**src/rtl/program_loader.sv**
```systemverilog
// Streams instruction words into a CPU load port with a setup/strobe/hold write
// cycle, then holds go_contr for a fixed number of cycles or until halt.
module program_loader #(
  parameter int WIDTH      = 32,
  parameter int ADDR_W     = 32,
  parameter int DEPTH      = 64,
  parameter int BASE_ADDR  = 0,
  parameter int ADDR_STEP  = 4,
  parameter int GAP_CYCLES = 2,
  parameter int RUN_CYCLES = 830,
  localparam int CW        = $clog2(DEPTH+1)
) (
  input  logic              clk,
  input  logic              reset,
  input  logic              start,
  input  logic              abort,
  input  logic              halt,
  input  logic              s_valid,
  input  logic [WIDTH-1:0]  s_data,
  input  logic              s_last,
  output logic              s_ready,
  output logic [ADDR_W-1:0] addrOut,
  output logic [WIDTH-1:0]  dataOut,
  output logic              wrOut,
  output logic              go_contr,
  output logic              busy,
  output logic              done,
  output logic              error,
  output logic [CW-1:0]     word_count,
  output logic [WIDTH-1:0]  checksum
);

  typedef enum logic [3:0] {
    IDLE, ACCEPT, SETUP, WRITE, HOLD, GAP, RUN, DONE, ERROR
  } state_t;

  state_t            state_q, state_d;
  logic [ADDR_W-1:0] addr_q, addr_d;
  logic [WIDTH-1:0]  data_q, data_d;
  logic [WIDTH-1:0]  sum_q, sum_d;
  logic [CW-1:0]     cnt_q, cnt_d;
  logic              last_q, last_d;
  logic [31:0]       tmr_q, tmr_d;
  logic              wr_q, go_q, done_q, err_q;

  always_comb begin
    state_d = state_q;
    addr_d  = addr_q;
    data_d  = data_q;
    sum_d   = sum_q;
    cnt_d   = cnt_q;
    last_d  = last_q;
    tmr_d   = tmr_q;
    if (abort) begin
      state_d = IDLE;
    end else begin
      unique case (state_q)
        IDLE, DONE, ERROR: if (start) begin
          state_d = ACCEPT;
          cnt_d   = '0;
          sum_d   = '0;
        end
        ACCEPT: if (s_valid) begin
          // A word arriving with the program already full is swallowed, not written.
          if (cnt_q == CW'(DEPTH)) begin
            state_d = ERROR;
          end else begin
            addr_d  = ADDR_W'(BASE_ADDR) + ADDR_W'(cnt_q) * ADDR_W'(ADDR_STEP);
            data_d  = s_data;
            sum_d   = sum_q + s_data;
            cnt_d   = cnt_q + CW'(1);
            last_d  = s_last;
            state_d = SETUP;
          end
        end
        SETUP: state_d = WRITE;
        WRITE: state_d = HOLD;
        HOLD: begin
          tmr_d = '0;
          if (!last_q)              state_d = ACCEPT;
          else if (GAP_CYCLES == 0) state_d = RUN;
          else                      state_d = GAP;
        end
        GAP: begin
          tmr_d = tmr_q + 32'd1;
          if (tmr_q == 32'(GAP_CYCLES-1)) begin
            state_d = RUN;
            tmr_d   = '0;
          end
        end
        RUN: begin
          tmr_d = tmr_q + 32'd1;
          if (halt || (RUN_CYCLES != 0 && tmr_q == 32'(RUN_CYCLES-1))) state_d = DONE;
        end
        default: state_d = IDLE;
      endcase
    end
  end

  // Strobe/run/status flags are registered copies of the next state.
  always_ff @(posedge clk or posedge reset) begin
    if (reset) begin
      state_q <= IDLE;
      addr_q  <= ADDR_W'(BASE_ADDR);
      data_q  <= '0;
      sum_q   <= '0;
      cnt_q   <= '0;
      last_q  <= 1'b0;
      tmr_q   <= '0;
      wr_q    <= 1'b0;
      go_q    <= 1'b0;
      done_q  <= 1'b0;
      err_q   <= 1'b0;
    end else begin
      state_q <= state_d;
      addr_q  <= addr_d;
      data_q  <= data_d;
      sum_q   <= sum_d;
      cnt_q   <= cnt_d;
      last_q  <= last_d;
      tmr_q   <= tmr_d;
      wr_q    <= (state_d == WRITE);
      go_q    <= (state_d == RUN);
      done_q  <= (state_d == DONE);
      err_q   <= (state_d == ERROR);
    end
  end

  assign s_ready    = (state_q == ACCEPT);
  assign busy       = !(state_q inside {IDLE, DONE, ERROR});
  assign addrOut    = addr_q;
  assign dataOut    = data_q;
  assign wrOut      = wr_q;
  assign go_contr   = go_q;
  assign done       = done_q;
  assign error      = err_q;
  assign word_count = cnt_q;
  assign checksum   = sum_q;

endmodule

```
**config.mk**
```make
export PLATFORM = ihp-sg13g2
export DESIGN_NAME = program_loader
export DESIGN_NICKNAME = d
export VERILOG_FILES = /design/src/rtl/program_loader.sv
export SDC_FILE = /design/constraint.sdc
export NUM_CORES = 1
export LEC_CHECK = 0
export BUFFER_PORTS_ARGS = -buffer_cell sg13g2_buf_2
export CAP_MARGIN = 20
export CORE_UTILIZATION = 50
export DETAILED_ROUTE_END_ITERATION = 10
export PLACE_DENSITY = 0.74
export SETUP_SLACK_MARGIN = 0.5
export SYNTH_ARGS = -nofsm -noshare
export SYNTH_HDL_FRONTEND = slang
export SYNTH_SLANG_ARGS = --single-unit
export TNS_END_PERCENT = 10
```
**constraint.sdc**
```tcl
create_clock -name clk -period 3.3 [get_ports clk]
set_input_delay 0.33 -clock clk [delete_from_list [all_inputs] [get_ports clk]]
set_output_delay 0.33 -clock clk [all_outputs]
set_load 0.05 [all_outputs]
```
* Word level (Yosys, flattened, before mapping)
Cells that the tools add are included.
Cells by class: equality and inequality tests 18, add/sub/neg operators 3, bitwise operators 2, multiplexer cells 18, reduce and logical (&&, ||, !) cells 10
Operators with widths (number):
- 2-to-1 mux 32 bit | 4
- one-hot mux 32 bit (3 select lines) | 1
- one-hot mux 32 bit (2 select lines) | 1
- adder 32 x 1 -> 32 bit (second input constant) | 1
- adder 32 bit | 1
- == test 32 x 1 -> 1 bit (second input constant) | 1
- == test 32 x 10 -> 1 bit (second input constant) | 1
- one-hot mux 4 bit (7 select lines) | 1
- == test 4 x 3 -> 1 bit (second input constant) | 6
- 2-to-1 mux 4 bit | 6
- 2-to-1 mux 7 bit | 3
- one-hot mux 7 bit (2 select lines) | 1
- == test 4 x 2 -> 1 bit (second input constant) | 3
- == test 4 bit (second input constant) | 2
- adder 7 x 1 -> 7 bit (second input constant) | 1
- == test 7 bit (second input constant) | 1
- != test 2 bit (second input constant) | 3
- nonzero test 3 bit | 2
- AND reduction 5 bit | 1
- == test 4 x 1 -> 1 bit (second input constant) | 1
- logical NOT 4 bit | 1
- AND reduction 4 bit | 1
- 2-to-1 mux 3 bit | 1
- OR reduction 3 bit | 1
- other kinds (5) | 6
Word-level totals: output and inout bits 109, flip-flop bits (word level) 119, word-level logic and storage cells 62

* Longest topological paths before layout
Gate-level depths: netlist (run 1).
depth after elaboration 6, gate-level depth with buffers 17

* Worst setup path after synthesis (run 1)
Ideal clock, no wire load.
kind reg-to-reg, start point register error (netlist name), end point register tmr_q[31], stages on the path, launching flop included 16, clock period less this slack 2.377 ns, path slack 0.923 ns, arrival 2.258 ns, cells stage by stage dfrbpq_1 > nand2b_2 > nor4_2 > and4_1 > buf_4 > nand4_1 > nor2_2 > and4_2 > nand3_1 > nor2_2 > and4_2 > nand3_1 > nor2_2 > nand2_2 > xor2_1 > nor2_2
RTL lines:
- end signal: assignment | line 121 | tmr_q <= tmr_d;
- end: declaration | line 43 | logic [31:0] tmr_q, tmr_d;

* Final worst setup path (run 1)
start point register tmr_q[4], end point register tmr_q[31]
On the way: longest elaborated chain between the ends 3
RTL lines:
- adder 32 x 1 -> 32 bit or == test 32 x 1 -> 1 bit (tied branches) | line 85, 92, 86
- 2-to-1 mux 32 bit | line 86 | if (tmr_q == 32'(GAP_CYCLES-1)) begin
- one-hot mux 32 bit (3 select lines) * | line 57 | unique case (state_q)
Mark *: on every way between the ends. The rest lies on a longest branch, timed or not. A chain may end at the register's enable or synchronous reset.

==> results of run 1 <==
final timing paths:
path	startpoint	end	slack, ps	depth (start not counted)
max in group asynchronous	reset	dataOut[13]$_DFFE_PP0P_	2200	5
min in group asynchronous	reset	checksum[28]$_DFFE_PP0P_	330	2
worst min register to register	dataOut[23]$_DFFE_PP0P_	dataOut[23]$_DFFE_PP0P_	280	2
worst min-delay path	s_last	last_q$_DFFE_PP0P_	150	2
worst max-delay path	tmr_q[4]$_DFFE_PP0P_	tmr_q[31]$_DFFE_PP0P_	750	14
worst max register to register	tmr_q[4]$_DFFE_PP0P_	tmr_q[31]$_DFFE_PP0P_	750	14
registers in the layout (all words and copies together), names as in the netlist:
register and count:
done 1, dataOut 32, word_count 7, addrOut 7
wrOut 1, go_contr 1, checksum 32, last_q 1
error 1, tmr_q 32, state_q 3
worst reg2reg max path, stage by stage (launching register included):
cell and delay, ps:
dfrbpq_1 230, nand4_1 250, nor3_2 150, and4_1 230, nand4_1 210, nor2_2 140, and4_2 230, nand3_1 140
nor2_2 140, and4_2 240, nand3_1 140, nor2_2 110, nand2_2 70, xor2_1 110, nor2_2 50
cells in the final DEF (no fill, tap or decap), types with 26 or more instances in the layout:
cell type  synthesis  final
xnor2_1           34     34
inv_1             30     40
a21o_1            26     26
nor2_1            90     90
buf_8              2     33
a21oi_1           46     46
xor2_1            26     26
o21ai_1           93     93
nand3_1           27     27
nor3_1            29     29
buf_1             77     59
dfrbpq_1         118    118
nand2_1           74     74
buf_2              5    124
mux2_1            30     30
report_power, final:
group          internal, mW  switching, mW
sequential             2.33          0.153
combinational         0.422          0.880
clock                  1.44          0.567
layout make-up:
type	count	share of cell area [%]
Multi-Input combinational cell	617	40.4
Sequential cell	118	37.3
Timing Repair Buffer	183	10.0
Clock buffer	49	9.71
Tie cell	25	1.17
Inverter	30	1.05
Clock inverter	10	0.351
cells in the mapped netlist (26+ instances only):
cell type / instances
nor2_1: 90
inv_1: 30
nor3_1: 29
xnor2_1: 34
nand2_1: 74
a21o_1: 26
mux2_1: 30
o21ai_1: 93
a21oi_1: 46
xor2_1: 26
buf_1: 77
nand3_1: 27
dfrbpq_1: 118
through the flow:
stage | instances | utilization (%) | instance area [um^2] | hold slack [ps]
6_report | 1032 | 60.7 | 15500 | 155
5_1_grt | 1032 | 60.7 | 15500 | 126
4_1_cts | 1031 | 60.7 | 15500 | 124
3_5_place_dp | 972 | 54.6 | 13900 | 279
3_3_place_gp | 972 | 54.6 | 13900 | 275
2_1_floorplan | 883 | - | 13200 | 282
logic make-up after synthesis:
| kind of cell | Yosys count | synth area share [%] |
|---|---|---|
| buffers and inverters | 123 | 7.28 |
| and+or+nand+nor | 344 | 23.3 |
| DFF | 118 | 44.5 |
| xor gates and xnor gates | 60 | 6.70 |
| muxes | 30 | 4.19 |
| other | 1 | 0.0559 |
| AOI/OAI and AO/OA | 183 | 14.0 |
routing by layer:
| layer | GRT usage, % | vias up | share of wire [%] |
|---|---|---|---|
| Metal1 | - | 3305 | - |
| Metal2 | 22.9 | 2753 | 54 |
| Metal3 | 13.8 | 107 | 43 |
| Metal4 | 0.357 | 0 | 2.6 |
| Metal5 | 0 | - | 0 |
==> metrics.txt, run 1 <==
Cell Area, Synth=0.0130 mm^2; Main synth FF type=dfrbpq_1; H-tree level count=5; largest net degree at the start of global routing=17; Hold Buf Count CTS=0; crit-path most repeated cell=nor2_2; Avg Inst Size Synth=15.1 um^2; grt ovf=0; VDD IR-drop max=0.00632 V; CTS tree=built; die height=196 um; Max FO, Critical Path=6; gr usage total=9.00%; Register Area=0.00578 mm^2; CP startpoint kind=register; nets=1063; Worst Skew=5.68 ps; later-pin clock latency in the skew report=370 ps; via density per instance=5.97; total of max-cap violations=0; top cell type's share of synthesized area=44.5%; final-report setup violation count=0; yosys warns=1; Min-Delay Path Class=input port to register; first drt pass iteration count=4; 1st-iter DRT viols=340; max-fanout violation count=1; post-place setup slack=553 ps; fmax=392 MHz; final worst path period share=77.3%; Critical Path Slowest Stage Cell=nand4_1; Layout fillers=1366; clock-pin slew on the worst setup and hold paths=20 ps; GP Congestion=0.541; Crit path max-delay family=simple AND/OR/NAND/NOR gates; Antenna Cells=0; DRT Metal2 WL=14.0 mm; Synth area leader=dfrbpq_1; Die W=196 um; Rel. slew slack=70.8%; RSZ-0062 raised after global routing=false; power after layout=5.80 mW; failing checks=fanout limit; Final Hold Viols=0; Syn Inst Count=859; outcome=finished, violations left; slowest stage delay, CP=250 ps; initial antenna violation count=0; multi-input logic area=0.00626 mm^2; Lkg Pwr=725 nW; WS Path Type=register to register; critical-path cell list=nand4_1, nor3_2, and4_1, nand4_1, nor2_2, and4_2, nand3_1, nor2_2, and4_2, nand3_1, nor2_2, nand2_2, xor2_1, nor2_2; CTS Buf Count=49; row count=42; first-pass GRT wire length=40.9 mm; CORE AREA=0.0255 mm^2; PostCTS Resize Cnt=0; DR DRC count=0; Tapcell Cnt=0; IO buf count=122; Metal4 wire len=660 um; die area=0.0385 mm^2; Crit. End Element=register; Slew Viols, Final=0; Metal3 wire len=11.2 mm; Slew @ Worst Pin=733 ps; clk buf depth=3; Layout area overhead=19.3%; Cell variety after synth=38; drt total wl=25.8 mm; Tmin final=2550 ps; via count=6165; worst path required time=3530 ps; flops & latches, synth=118; Post-CTS Setup Repair Bufs=0; ratio of cells with drive above 1 in the final layout=18.1%; Final TNS setup=0 ps; placed wire-length estimate=19.6 mm; Starting Density=50.9%; CP bufs+invs=0; sequential area share after synthesis=44.5%; Critical Path AT=2780 ps; Cell Pwr Density=374 mW/mm^2; IO Pins=148; CTS Sinks=118; via count of the first global-routing pass=6261; Final WS setup=748 ps; post-route ant nets=0; routed length per instance=25.0 um; largest cells by area after synthesis=dfrbpq_1 44%, o21ai_1 6.5%, nor2_1 5.0%, buf_1 4.3%, mux2_1 4.2%; CTS Root Cell=buf_8
(Power assumes the default switching activity.)
==> run 2: changes to the inputs <==
Clock period 3.3 ns to 2.5 ns, I/O delays scaled along.
==> run 2 against run 1 <==
The flow still finishes with violations (fanout limit). Die area is the same. Global-route usage increased by 0.97 points. Register-to-register slack lost 720 ps. Sequential power up 33%. Via count rose by 11%. Critical path type unchanged.
==> metrics.txt, run 2 (synthesis results as in run 1) <==
outcome=finished, violations left; failing checks=fanout limit; Cell Pwr Density=468 mW/mm^2 (+25%); Min-Delay Path Class=input port to register; worst path required time=2740 ps (-790 ps); Slew @ Worst Pin=324 ps (-409 ps); fmax=404 MHz (+3.1%); hold path startpoint=s_last; via count of the first global-routing pass=6831 (+9.1%); Critical Path AT=2710 ps (-70 ps); VDD IR-drop max=0.00660 V (+4.4%); Tmin final=2480 ps (-75.6 ps); IO Pins=148 (unchanged); GP Congestion=0.531 (-1.9%); Hold Path Cell Cnt=2 (unchanged); Critical R2R Launch=tmr_q[5]$_DFFE_PP0P_; Die W=196 um (unchanged); WS Path Type=register to register; Starting Density=50.9% (unchanged); Hold Buf Count CTS=0 (unchanged); Crit. End Element=register; Metal4 wire len=1.53 mm (+130%); CP startpoint kind=register; later-pin clock latency in the skew report=370 ps (about the same); Layout area overhead=27.6%; Worst Skew=4.70 ps (-0.979 ps); final-report setup violation count=0 (unchanged); CTS Buf Count=49 (unchanged); final worst path period share=99.0% (+22 points); routed length per instance=25.9 um (+3.5%); commonest non-fill, non-tap cells in the layout=153 x buf_2, 125 x buf_1, 100 x dfrbpq_1, 93 x o21ai_1, 84 x nor2_1; CTS Root Cell=buf_8; clock-pin slew on the worst setup and hold paths=20 ps (about the same); reg2reg path depth=24 (+10); drt total wl=29.3 mm (+14%); clk buf depth=3 (unchanged); gr usage total=9.97% (+0.97 points); RSZ-0062 raised after global routing=true; CTS Sinks=118 (unchanged); largest net degree at the start of global routing=17 (unchanged); Worst R2R Setup Slack=20 ps (-720 ps); IO buf count=122 (unchanged); Critical R2R Capture=tmr_q[17]$_DFFE_PP0P_; final cell count without fillers=1133 (+9.8%); via density per instance=6.06 (+1.5%); ratio of cells with drive above 1 in the final layout=24.3% (+6.2 points); DR DRC count=0 (unchanged); Tapcell Cnt=0 (unchanged); post-place setup slack=70.2 ps (-483 ps); CTS tree=built; Final Hold Viols=0 (unchanged); CORE AREA=0.0255 mm^2 (unchanged); most common cell after layout, fill and taps aside=buf_2; nets=1164 (+9.5%); first drt pass iteration count=5 (+1); Layout fillers=1290 (-5.6%); H-tree level count=5 (unchanged); Metal3 wire len=12.0 mm (+7.5%); post-layout util=64.9% (+4.3 points); via count=6867 (+11%); placed cell count=983 (+1.1%); placed wire-length estimate=20.2 mm (+3.0%); Final WS setup=23.9 ps (-724 ps); die height=196 um (unchanged); die area=0.0385 mm^2 (unchanged); Max FO, Critical Path=2 (-4); 1st-iter DRT viols=518 (+52%); max-fanout violation count=1 (unchanged); Antenna Cells=0 (unchanged); Lkg Pwr=674 nW (-7.1%); first-pass GRT wire length=45.2 mm (+10%); Slew Viols, Final=0 (unchanged); total of max-cap violations=0 (unchanged); initial antenna violation count=0 (unchanged); grt ovf=0 (unchanged); Rel. slew slack=87.1% (+16 points); hold path endpoint=last_q$_DFFE_PP0P_; post-route ant nets=0 (unchanged); DRT Metal2 WL=15.8 mm (+13%); row count=42 (unchanged)
## run 2: where the power goes
part           total (mW)  internal [mW]  switching (mW)
registers            3.30           3.09           0.207
clock network        2.65           1.90           0.746
logic                1.81          0.596            1.22
## run 2: cell type report
| type | instances | area [um^2] | share of cell area (%) |
|---|---|---|---|
| clock buffers | 49 | 1500 | 9.07 |
| clock inverters | 10 | 54.4 | 0.328 |
| inverters | 30 | 165 | 0.996 |
| multi-input cells | 617 | 6430 | 38.8 |
| flip-flops and latches | 118 | 5810 | 35.1 |
| tie cells | 25 | 181 | 1.09 |
| repair buffers | 284 | 2430 | 14.6 |
## run 2: worst max path at each step
stage	cells past startpoint	endpoint	from	slack, ps
floorplan	15	tmr_q[31]$_DFFE_PP0P_	error$_DFF_PP0_	120
global placement	16	checksum[29]$_DFFE_PP0P_	s_data[1]	160
detailed placement	16	checksum[23]$_DFFE_PP0P_	s_data[4]	70
CTS	17	checksum[23]$_DFFE_PP0P_	checksum[1]$_DFFE_PP0P_	330
global route	25	tmr_q[17]$_DFFE_PP0P_	tmr_q[7]$_DFFE_PP0P_	-120
finish	24	tmr_q[17]$_DFFE_PP0P_	tmr_q[5]$_DFFE_PP0P_	20
## run 2: worst max-delay path, stage by stage, from the launching register on
cell and delay [ps]:
dfrbpq_2 190, nand4_1 210, nor3_2 180, and4_1 210
nand4_1 150, buf_1 110, buf_1 60, buf_2 80
buf_2 80, buf_2 70, buf_2 70, buf_2 70
buf_1 60, buf_1 60, buf_1 60, buf_1 60
buf_1 60, buf_1 70, buf_1 60, buf_1 60
buf_1 70, buf_1 70, buf_1 80, xnor2_1 110
nor2_1 70
## run 2: timing repair
action / in CTS / in global routing
endpoints found under the hold margin: 0 / 0
gates cloned: 0 / 0
endpoints found under the setup margin: 18 / 69
pin swaps: 25 / 70
setup buffers: 83 / 8
resized for setup: 30 / 51
## run 2: metrics by stage
stage	hold WS [ps]	total power, mW	setup TNS, ps	area (um^2)
after floorplan	282	4.57	0	13200
after CTS	49.4	7.76	0	16300
after detailed placement	277	5.05	0	14000
final	75.0	7.76	0	16600
after global placement	275	5.02	0	14000
after global routing	40.1	8.05	-147	16600
## run 2: metal layers
metal	GRT usage (%)	share of wire, %	up-vias
Metal1	-	-	3521
Metal2	26.0	54	3089
Metal3	14.5	41	257
Metal4	0.749	5.2	0
Metal5	0	0	-
